File: src/rtl/alu_ctrl_if.sv
// Request channel from the instruction sequencer into the ALU control-word encoder.
// The master is the sequencer and the slave is the encoder.
interface alu_ctrl_if #(
    parameter int unsigned CNT_W = 4
);
    logic             req_valid;
    logic             req_ready;
    logic [3:0]       req_op;
    logic [CNT_W-1:0] req_shamt;

    modport master (
        output req_valid,
        output req_op,
        output req_shamt,
        input  req_ready
    );

    modport slave (
        input  req_valid,
        input  req_op,
        input  req_shamt,
        output req_ready
    );
endinterface

File: src/rtl/alu_ctrl_encoder.sv
// Maps ALU op requests to the 6-bit control word (Ctrl0..Ctrl5). Multi-bit shifts and
// rotates are expanded into repeated single-bit steps, and each step is strobed by alu_we.
module alu_ctrl_encoder #(
    parameter int unsigned CNT_W = 4
) (
    input  logic       clk,
    input  logic       rst,
    alu_ctrl_if.slave  req,
    output logic       Ctrl0,
    output logic       Ctrl1,
    output logic       Ctrl2,
    output logic       Ctrl3,
    output logic       Ctrl4,
    output logic       Ctrl5,
    output logic       alu_we,
    output logic       busy,
    output logic       done,
    output logic       err
);

    typedef enum logic [0:0] {StIdle, StExec} state_e;

    state_e           state_q;
    logic [CNT_W-1:0] cnt_q;
    logic [5:0]       ctrl_q;
    logic             alu_we_q;
    logic             busy_q;
    logic             done_q;
    logic             err_q;

    logic             is_shift;
    logic             is_illegal;
    logic [CNT_W-1:0] load_cnt;

    // Control word packed with Ctrl0 in bit 5, so literals read in Ctrl0..Ctrl5 order.
    function automatic logic [5:0] op_word(input logic [3:0] op);
        logic [5:0] w;
        case (op)
            4'd0:    w = 6'b010010;
            4'd1:    w = 6'b010001;
            4'd2:    w = 6'b001010;
            4'd3:    w = 6'b001100;
            4'd4:    w = 6'b001110;
            4'd5:    w = 6'b000110;
            4'd6:    w = 6'b000000;
            4'd7:    w = 6'b011011;
            4'd8:    w = 6'b011000;
            4'd9:    w = 6'b100100;
            4'd10:   w = 6'b100000;
            4'd11:   w = 6'b100010;
            4'd12:   w = 6'b101100;
            4'd13:   w = 6'b101000;
            4'd14:   w = 6'b101010;
            default: w = 6'b000000;
        endcase
        return w;
    endfunction

    always_comb begin
        is_illegal = (req.req_op == 4'd15);
        is_shift   = (req.req_op >= 4'd9) && !is_illegal;
        load_cnt   = is_shift ? req.req_shamt : CNT_W'(1);
    end

    always_ff @(posedge clk) begin
        if (rst) begin
            state_q  <= StIdle;
            cnt_q    <= '0;
            ctrl_q   <= '0;
            alu_we_q <= 1'b0;
            busy_q   <= 1'b0;
            done_q   <= 1'b0;
            err_q    <= 1'b0;
        end else begin
            case (state_q)
                StIdle: begin
                    ctrl_q   <= '0;
                    alu_we_q <= 1'b0;
                    busy_q   <= 1'b0;
                    done_q   <= 1'b0;
                    err_q    <= 1'b0;
                    if (req.req_valid) begin
                        if (is_illegal) begin
                            err_q <= 1'b1;
                        end else if (load_cnt == '0) begin
                            // Zero-step shift: acknowledge without touching the ALU.
                            done_q <= 1'b1;
                        end else begin
                            state_q  <= StExec;
                            cnt_q    <= load_cnt;
                            ctrl_q   <= op_word(req.req_op);
                            alu_we_q <= 1'b1;
                            busy_q   <= 1'b1;
                            done_q   <= (load_cnt == CNT_W'(1));
                        end
                    end
                end
                StExec: begin
                    if (cnt_q == CNT_W'(1)) begin
                        state_q  <= StIdle;
                        cnt_q    <= '0;
                        ctrl_q   <= '0;
                        alu_we_q <= 1'b0;
                        busy_q   <= 1'b0;
                        done_q   <= 1'b0;
                    end else begin
                        cnt_q  <= cnt_q - CNT_W'(1);
                        done_q <= (cnt_q == CNT_W'(2));
                    end
                end
                default: state_q <= StIdle;
            endcase
        end
    end

    assign req.req_ready = (state_q == StIdle) && !rst;

    assign {Ctrl0, Ctrl1, Ctrl2, Ctrl3, Ctrl4, Ctrl5} = ctrl_q;
    assign alu_we = alu_we_q;
    assign busy   = busy_q;
    assign done   = done_q;
    assign err    = err_q;

endmodule

File: src/flat_wrapper.sv
// flat-port wrapper written by rule: the top's interface ports become plain ports
module alu_ctrl_encoder_flat 
#(
    parameter int unsigned CNT_W = 4
)
  (clk, rst, Ctrl0, Ctrl1, Ctrl2, Ctrl3, Ctrl4, Ctrl5, alu_we, busy, done, err, req_req_valid, req_req_op, req_req_shamt, req_req_ready);
  alu_ctrl_if #(.CNT_W(CNT_W)) req_i ();
  input  logic clk;
  input  logic rst;
  output logic Ctrl0;
  output logic Ctrl1;
  output logic Ctrl2;
  output logic Ctrl3;
  output logic Ctrl4;
  output logic Ctrl5;
  output logic alu_we;
  output logic busy;
  output logic done;
  output logic err;
  input wire logic [$bits(req_i.req_valid)-1:0] req_req_valid;
  input wire logic [$bits(req_i.req_op)-1:0] req_req_op;
  input wire logic [$bits(req_i.req_shamt)-1:0] req_req_shamt;
  output wire logic [$bits(req_i.req_ready)-1:0] req_req_ready;
  assign req_i.req_valid = req_req_valid;
  assign req_i.req_op = req_req_op;
  assign req_i.req_shamt = req_req_shamt;
  assign req_req_ready = req_i.req_ready;
  alu_ctrl_encoder #(.CNT_W(CNT_W)) u_core (.clk(clk), .rst(rst), .req(req_i), .Ctrl0(Ctrl0), .Ctrl1(Ctrl1), .Ctrl2(Ctrl2), .Ctrl3(Ctrl3), .Ctrl4(Ctrl4), .Ctrl5(Ctrl5), .alu_we(alu_we), .busy(busy), .done(done), .err(err));
endmodule
File: config.mk
export PLATFORM = asap7
export DESIGN_NAME = alu_ctrl_encoder_flat
export DESIGN_NICKNAME = d
export VERILOG_FILES = /design/src/rtl/alu_ctrl_if.sv /design/src/rtl/alu_ctrl_encoder.sv /design/src/flat_wrapper.sv
export SDC_FILE = /design/constraint.sdc
export NUM_CORES = 1
export LEC_CHECK = 0
export ABC_AREA = 0
export BUFFER_PORTS_ARGS = -buffer_cell BUFx2_ASAP7_75t_R
export CORE_MARGIN = 1
export CORE_UTILIZATION = 45
export CORNER = BC
export DETAILED_ROUTE_END_ITERATION = 10
export GPL_ROUTABILITY_DRIVEN = 0
export PLACE_DENSITY = 0.77
export SLEW_MARGIN = 10
export SYNTH_ARGS = -nofsm -noshare
export SYNTH_HDL_FRONTEND = slang
export SYNTH_SLANG_ARGS = --single-unit
File: constraint.sdc
# times in ps, capacitances in fF
create_clock -name clk -period 330 [get_ports clk]
set_input_delay 33 -clock clk [delete_from_list [all_inputs] [get_ports clk]]
set_output_delay 33 -clock clk [all_outputs]
set_load 1 [all_outputs]
## After elaboration in Yosys (flattened, before gate mapping)

Memory sizes are Yosys's and may differ from the RTL's.
Cells that the tools add are included.

| storage, ports and cells | value |
|---|---|
| register bits | 14 |
| bits in read-only memories | 96 |
| input bits | 11 |
| output and inout port bits | 11 |
| word-level logic and storage cells | 49 |
| memories kept | 1 |

Memories:

| name | words | bits a word | rd ports | clocked after Yosys merged registers in | wr ports | RTL line | source |
|---|---|---|---|---|---|---|---|
| (no name shown) | 16 | 6 | 1 | 0 | 0 | alu_ctrl_encoder.sv:38 | `case (op)` |

| operators by class | value |
|---|---|
| $add $sub $neg | 1 |
| $lt $le $gt $ge | 1 |
| eq/ne operators | 8 |
| multiplexer cells | 25 |
| bitwise logic cells | 1 |
| reduce and logical (&&, ||, !) cells | 6 |

Operators by type and width:

| operator | count |
|---|---|
| two-way mux 6 bit | 4 |
| two-way mux 4 bit | 5 |
| one-hot mux 6 bit (2 select lines) | 1 |
| two-way mux 1 bit | 11 |
| equality test 4 x 1 -> 1 bit, second input constant | 2 |
| inequality test 2 bit, second input constant | 4 |
| one-hot mux 4 bit (2 select lines) | 1 |
| one-hot mux 1 bit (2 select lines) | 3 |
| equality test 4 x 2 -> 1 bit, second input constant | 1 |
| equality test 4 bit, second input constant | 1 |
| >= comparator 4 bit, second input constant | 1 |
| logical NOT 4 bit | 1 |
| subtractor 4 x 1 -> 4 bit, second input constant | 1 |
| AND reduction 3 bit | 1 |
| logical AND 1 bit | 2 |
| logical NOT 1 bit | 2 |
| NOT 1 bit | 1 |

## Depth between registers and ports, before layout

Gate-level depths: netlist (run 1).

| logic depth | value |
|---|---|
| depth in word-level cells | 9 |
| mapped depth | 7 |
| depth with buffers taken out | 5 |

## Least setup slack after synthesis (run 1)

No wires, ideal clock.

| timing | value |
|---|---|
| path kind | in2reg |
| start | input port req_req_op[0] |
| end | register u_core.ctrl_q[0] |
| setup time | 14.0 ps |
| arrival time | 158.7 ps |
| data required time | 316.0 ps |
| slack | 157.3 ps |
| cell stages on the path | 7 |
| path buffers | 2 |
| cell sequence | BUFx3 -> OR3x1 -> AND3x1 -> AO21x1 -> OR2x2 -> BUFx3 -> OAI22x1 |

| between the ends | value |
|---|---|
| cells in the longest elaborated chain, start to end | 9 |
| elaborated cells on any way between the ends | 11 |
| those cells by class | 1 x order compare; 1 x eq/ne; 5 x mux; 3 x reduce/logical; 1 x memory |

Ends and longest elaborated chain:

| what | RTL line | source |
|---|---|---|
| from (decl) | flat_wrapper.sv:21 | `input wire logic [$bits(req_i.req_op)-1:0] req_req_op;` |
| branches (longest 6 deep; another with >= comparator 4 bit) | -- |  |
| two-way mux 6 bit * | alu_ctrl_encoder.sv:83 | `if (is_illegal) begin` |
| two-way mux 6 bit * | alu_ctrl_encoder.sv:82 | `if (req.req_valid) begin` |
| one-hot mux 6 bit (2 select lines) * | alu_ctrl_encoder.sv:75 | `case (state_q)` |
| to (signal assigned) | alu_ctrl_encoder.sv:91 | `ctrl_q <= op_word(req.req_op);` |
| to (decl) | alu_ctrl_encoder.sv:25 | `logic [5:0] ctrl_q;` |

Mark *: on every way between the ends.
A chain may end at the register's enable or synchronous reset.

## Worst setup path in the final report (run 1)

| timing | value |
|---|---|
| start | register u_core.state_q |
| end | register u_core.ctrl_q[3] |

| between the ends | value |
|---|---|
| cells in the longest elaborated chain, start to end | 2 |
| elaborated cells on any way between the ends | 3 |
| those cells by class | 1 x eq/ne; 1 x mux; 1 x bitwise |

Ends and longest elaborated chain:

| what | RTL line | source |
|---|---|---|
| from (decl) | alu_ctrl_encoder.sv:23 | `state_e state_q;` |
| from (signal assigned) | alu_ctrl_encoder.sv:67 | `state_q <= StIdle;` |
| from (signal assigned) | alu_ctrl_encoder.sv:89 | `state_q <= StExec;` |
| from (signal assigned) | alu_ctrl_encoder.sv:100 | `state_q <= StIdle;` |
| NOT 1 bit | alu_ctrl_encoder.sv:75 |  |
| one-hot mux 6 bit (2 select lines) | alu_ctrl_encoder.sv:75 |  |

Parallel ways exist; a longest one is shown, timed or not.

==> results of run 1 <==
-- per-stage QoR --
| step | instance area, um2 | power [mW] | worst slack [ps] | utilization [%] | hold slack (ps) |
|---|---|---|---|---|---|
| 6_report | 16.2 | 0.160 | 155 | 53.8 | 20.0 |
| 5_1_grt | 16.2 | 0.164 | 151 | 53.8 | 20.6 |
| 4_1_cts | 16.2 | 0.160 | 156 | 53.8 | 20.2 |
| 3_5_place_dp | 15.9 | 0.131 | 140 | 53.1 | 35.2 |
| 3_3_place_gp | 15.9 | 0.130 | 143 | 53.1 | 35.0 |
| 2_1_floorplan | 14.1 | 0.125 | 157 | - | 34.1 |
-- state kept, by name, indices dropped and copies added, names as in the netlist --
| name | cells |
|---|---|
| u_core.ctrl_q | 6 |
| u_core.alu_we | 1 |
| u_core.cnt_q | 4 |
| u_core.err | 1 |
| u_core.state_q | 1 |
| u_core.done | 1 |
-- cells by family (layout without fill, tap and decap cells) --
logic type                 count (synthesis)  count (layout)  synth area share (%)
AOI/OAI and AO/OA                         29              29                  24.4
xor gates and xnor gates                   4               4                  4.54
adders and majority gates                  1               1                 0.929
buffers and inverters                     33              48                  13.7
DFF                                       14              14                  28.9
and+or+nand+nor                           39              39                  27.6
-- final cells by class --
type | count | area [um2] | area share, %
multi-input combinational | 73 | 8.11 | 50.2
sequential | 14 | 4.08 | 25.3
timing repair buffer | 21 | 1.53 | 9.48
tap | 40 | 1.17 | 7.22
inverter | 24 | 1.05 | 6.50
clock buffer | 3 | 0.219 | 1.35
-- worst min-delay path by stage --
stage | startpoint | endpoint | slack (ps) | cells past startpoint
after floorplan | u_core.alu_we | u_core.alu_we | 34 | 1
after global placement | u_core.alu_we | u_core.alu_we | 35 | 1
after detailed placement | u_core.alu_we | u_core.alu_we | 35 | 1
after CTS | rst | u_core.state_q | 20 | 2
after global routing | rst | u_core.state_q | 21 | 2
final | rst | u_core.state_q | 20 | 2
-- per-layer routing --
layer  routed length [um]  up-vias  global-route usage (%)
M2                     90      540                    11.0
M1                      -      435                       -
M3                    110       42                    9.88
M7                      0        -                       0
M4                     15       15                    1.43
M5                     12        0                    2.62
M6                      0        0                       0
-- where the power goes --
part	total [mW]	internal (mW)	switching [mW]
clock network	0.0315	0.0124	0.0192
logic	0.0506	0.0265	0.0241
registers	0.0774	0.0707	0.00675
total	0.160	0.110	0.0500
-- worst max-delay path: stages (launching register included) --
cell and delay [ps]:
DFFHQNx1 61, NAND2x1 16, OR2x2 23, AO21x1 20, OR2x2 27, OAI22x1 14
-- cells in the final DEF (no fill, tap or decap), drive strengths merged --
cell type	instances
AOI21	2
AND3	5
OR2	3
DFFHQN	14
OA22	1
INV	24
XOR2	1
OAI22	5
OR4	2
OR5	1
NOR2	6
NAND3	1
AOI211	2
AND5	1
XNOR2	3
MAJ	1
OAI21	2
OA211	4
NOR3	3
AND2	3
NAND2	3
OR3	6
AO22	1
BUF	24
AO21	6
OA21	6
AND4	5
==> results.txt, run 1 <==
Setup crit start = u_core.state_q
unrepaired setup endpoints after global routing = false
n_diodes = 0
cell with the most instances after synthesis = INVx1
Commonest cells post-synth = INVx1, DFFHQNx1, NOR2x1, OA21x2, OR3x1
Sink Count = 14
Worst setup SP type = flip-flop
Site Rows = 20
Hold Buf Count CTS = 0
Antenna Nets Post-Route = 0
CP max FO = 9
critical path class = flip-flop to flip-flop
Cells after DPL = 172
CTS Buffer Depth = 2
Worst VDD drop = 4.60 mV
Worst R2R Start = u_core.state_q
Mean Syn Cell Area = 0.118 um2
final period utilization = 52.9%
GRT Total Usage = 5.09%
CTS root buffer = BUFx2
global-route wire length before repair = 395 um
drt total wl = 230 um
RR Endpoint = u_core.ctrl_q[3]
largest net degree at the start of global routing = 14
fin cells = 175
die span in x = 7.60 um
Setup Skew = 1.86 ps
IO Port Bufs = 21
core box area = 30.0 um2
TritonCTS buffer count = 3
Final #Nets = 148
CP required = 349 ps
setup violators final = 0
crit path to = u_core.ctrl_q[3]
Die Area = 57.8 um2
vias = 1032
Max Transition Viols Final = 0
CP Data Arrival Time = 194 ps
worst skew pair latency = 30 ps
Leak = 9.12 nW
post-synth top area cell = DFFHQNx1
f_max = 5720 MHz
Starting Density = 47.0%
R2R setup slack = 155 ps
Worst-path clk slew = 17 ps
CTS tree = done
relative slew slack = 82.0%
Cell variety after synth = 32
Post-Syn Area = 14.1 um2
Tightest Pin Transition = 57.6 ps
Max Cap Viol = 0
# IOs = 22
H-tree depth = 1
synthesized flop and latch total = 14
DR vias/cell = 5.90
Resized cells post-CTS = 0
Mapped Cells = 120
DP Wirelength = 194 um
router iterations before antenna repair = 2
synth top area cells = DFFHQNx1, INVx1, OAI22x1, OA21x2, NOR2x1
Post-synth ARST share = 0%
cell count of the worst reg-to-reg path = 5
worst hold path type = primary input to flip-flop
post-CTS setup buffers = 0
power density over the cells = 9880 nW/um2
Initial DRC Count = 22
Total Neg Setup Slack = 0 ps
syn_nets = 131
Seq/Total Area, Yosys = 28.9%
post-synth top area share = 28.9%
Hold Vio Cnt, Final = 0
Area growth, synth to finish = 14.3%
DR DRC count = 0
vias in the first global route = 951
clock period minus worst slack = 175 ps
share of layout cells above drive strength 1 = 36.3%
remaining global-route overflow = 0
chip height = 7.60 um
Filler Cells Inserted = 174
Main synth FF type = DFFHQNx1
mean routed wirelength per cell = 1.31 um
Ys Warns = 1
run status = complete, no violations
CP Capture Type = flip-flop
(Power assumes the default switching activity.)
==> run 2, diff against run 1 <==
- ABC_AREA: 0 -> 1
- PLACE_DENSITY: 0.77 -> 0.76
- clock period: 330 -> 165 ps (I/O delays scaled with it)
==> results.txt, run 2 <==
Max Transition Viols Final = 0 (unchanged)
setup violators final = 0 (unchanged)
most common cell after layout, fill and taps aside = INVx1
M2 Wirelength = 107 um (was 90 um)
Hold Buf Count CTS = 0 (unchanged)
CP Data Arrival Time = 167 ps (was 194 ps)
remaining global-route overflow = 0 (unchanged)
Area growth, synth to finish = 22.5% (was 14.3%)
Final #Nets = 186 (was 148)
Post-Syn Area = 16.1 um2 (was 14.1 um2)
syn_nets = 152 (was 131)
share of layout cells above drive strength 1 = 33.9% (was 36.3%)
CP max FO = 7 (was 9)
GRT Total Usage = 5.98% (was 5.09%)
switching share of power = 35.3% (was 31.3%)
Die Area = 63.6 um2 (was 57.8 um2)
largest net degree at the start of global routing = 13 (was 14)
cell with the most instances after synthesis = INVx1 (unchanged)
worst hold path type = primary input to flip-flop (unchanged)
CTS root buffer = BUFx2 (unchanged)
WL M4 = 18 um (was 15 um)
R2R setup slack = 18 ps (was 155 ps)
DR vias/cell = 5.57 (was 5.90)
router iterations before antenna repair = 2 (unchanged)
Main synth FF type = DFFHQNx1 (unchanged)
CP Capture Type = flip-flop (unchanged)
Hold Vio Cnt, Final = 0 (unchanged)
crit path to = u_core.cnt_q[0] (was u_core.ctrl_q[3])
hold_ws = 5.85 ps (was 20.0 ps)
Sink Count = 14 (unchanged)
Setup Skew = 2.13 ps (was 1.86 ps)
most frequent cells in the layout = INVx1, BUFx2, NAND2x1 (was INVx1, BUFx2, DFFHQNx1)
M3 routed WL = 135 um (was 110 um)
H-tree depth = 1 (unchanged)
cell count of the worst reg-to-reg path = 6 (was 5)
Combinational Power Share = 38.3% (was 31.7%)
post-synth top area cell = DFFHQNx1 (unchanged)
die span in x = 7.98 um (was 7.60 um)
Util after Layout = 58.5% (was 53.8%)
RR Endpoint = u_core.cnt_q[0] (was u_core.ctrl_q[3])
Tightest Pin Transition = 54.0 ps (was 57.6 ps)
post-CTS setup buffers = 0 (unchanged)
mean routed wirelength per cell = 1.26 um (was 1.31 um)
final period utilization = 89.1% (was 52.9%)
most flop-heavy register = u_core.ctrl_q (unchanged)
Resized cells post-CTS = 0 (unchanged)
synth top area cells = DFFHQNx1, AOI21x1, NAND2x1, INVx1, OAI21x1 (was DFFHQNx1, INVx1, OAI22x1, OA21x2, NOR2x1)
Cell variety after synth = 22 (was 32)
CTS Buffer Depth = 2 (unchanged)
Seq/Total Area, Yosys = 25.4% (was 28.9%)
DP Wirelength = 241 um (was 194 um)
Final Cell Area = 19.7 um2 (was 16.2 um2)
Setup crit start = u_core.state_q (unchanged)
n_diodes = 0 (unchanged)
Starting Density = 47.7% (was 47.0%)
post-synth top area share = 25.4% (was 28.9%)
CP required = 185 ps (was 349 ps)
f_max = 6800 MHz (was 5720 MHz)
max FFs per register = 6 (unchanged)
Worst R2R Start = u_core.state_q (unchanged)
Initial DRC Count = 24 (was 22)
core box area = 33.7 um2 (was 30.0 um2)
drt total wl = 273 um (was 230 um)
clock period minus worst slack = 147 ps (was 175 ps)
Worst-path clk slew = 20 ps (was 17 ps)
Site Rows = 21 (was 20)
placed instance area = 19.4 um2 (was 15.9 um2)
Ys Warns = 1 (unchanged)
worst skew pair latency = 31 ps (was 30 ps)
run status = complete, no violations (unchanged)
synthesized flop and latch total = 14 (unchanged)
IO Port Bufs = 21 (unchanged)
Mean Syn Cell Area = 0.114 um2 (was 0.118 um2)
CTS tree = done (unchanged)
Mapped Cells = 141 (was 120)
biggest regs = u_core.ctrl_q: 6 flops, u_core.cnt_q: 4 flops (unchanged)
# IOs = 22 (unchanged)
Pint = 0.238 mW (was 0.110 mW)
global-route wire length before repair = 492 um (was 395 um)
vias in the first global route = 1274 (was 951)
Worst setup SP type = flip-flop (unchanged)
relative slew slack = 83.1% (was 82.0%)
Post-synth ARST share = 0% (unchanged)
vias = 1203 (was 1032)
Clk pwr share = 22.3% (was 19.8%)
Leak = 11.3 nW (was 9.12 nW)
Max Cap Viol = 0 (unchanged)
TritonCTS buffer count = 3 (unchanged)
PnR Total Power = 0.368 mW (was 0.160 mW)
Antenna Nets Post-Route = 0 (unchanged)
Commonest cells post-synth = INVx1, NAND2x1, AOI21x1 (was INVx1, DFFHQNx1, NOR2x1, OA21x2, OR3x1)
Flop pwr share = 39.4% (was 48.5%)
chip height = 7.98 um (was 7.60 um)
DR DRC count = 0 (unchanged)
unrepaired setup endpoints after global routing = false (unchanged)
power density over the cells = 18700 nW/um2 (was 9880 nW/um2)
Worst VDD drop = 4.68 mV (was 4.60 mV)
critical path class = flip-flop to flip-flop (unchanged)
Net Switching = 0.130 mW (was 0.0500 mW)
-- run 2: cell count changes in the layout (fill, tap and decap cells not counted), sizes merged, moves of 4 or more --
cell and change:
OA211 -4, NAND3 +5, AOI21 +16, OR3 -6
NAND2 +16, AND4 -5, OAI21 +7, BUF +16
OAI22 -4, INV +5
-- run 2: worst min path at each step --
stage | start | endpoint | slack, ps | cells after the start
5_1_grt | rst | u_core.ctrl_q[5] | 7 | 2
6_report | rst | u_core.cnt_q[2] | 6 | 2
4_1_cts | rst | u_core.ctrl_q[5] | 6 | 2
2_1_floorplan | rst | u_core.alu_we | 26 | 2
3_5_place_dp | rst | u_core.ctrl_q[5] | 41 | 2
3_3_place_gp | rst | u_core.ctrl_q[5] | 41 | 2
-- run 2: power groups by stage --
| stage | Clock [mW] | Combinational, mW | Sequential, mW |
|---|---|---|---|
| floorplan | 0 | 0.112 | 0.149 |
| global placement | 0 | 0.139 | 0.150 |
| detailed placement | 0 | 0.141 | 0.150 |
| CTS | 0.0820 | 0.142 | 0.145 |
| global route | 0.0851 | 0.148 | 0.146 |
| finish | 0.0823 | 0.141 | 0.145 |
-- run 2: cells by family after synthesis --
family / share of synthesized area [%]
AO/OA/AOI/OAI: 31.8
AND/OR/NAND/NOR: 27.9
buffers and inverters: 13.9
flip-flops: 25.4
XOR/XNOR: 0.997
-- run 2: through the flow --
| step | TNS [ps] | setup WS, ps | instances |
|---|---|---|---|
| final | 0 | 18.0 | 216 |
| after global routing | 0 | 11.6 | 216 |
| after CTS | 0 | 17.4 | 216 |
| after detailed placement | 0 | 3.30 | 212 |
| after global placement | 0 | 5.87 | 212 |
| after floorplan | -1.19 | -0.604 | 141 |
-- run 2: cell type report --
type                    instances  area [um2]
inverters                      29        1.39
flip-flops and latches         14        4.08
well taps                      42        1.22
multi-input cells              91        9.77
fillers                       172        14.0
repair buffers                 36        2.90
clock buffers                   4       0.335
-- run 2: layer usage --
metal	share of wire [%]	global-route usage [%]	vias up
M1	-	-	516
M2	39	12.9	643
M3	49	12.1	35
M4	6.6	1.78	9
M5	4.0	2.51	0
M6	0	0	0
M7	0	0	-
-- run 2: worst max-delay path: stages (launching register included) --
cell,delay (ps)
DFFHQNx1,44
AND2x2,18
INVx1,6
AO21x1,19
AOI21x1,27
AOI21x1,12
AOI21x1,9
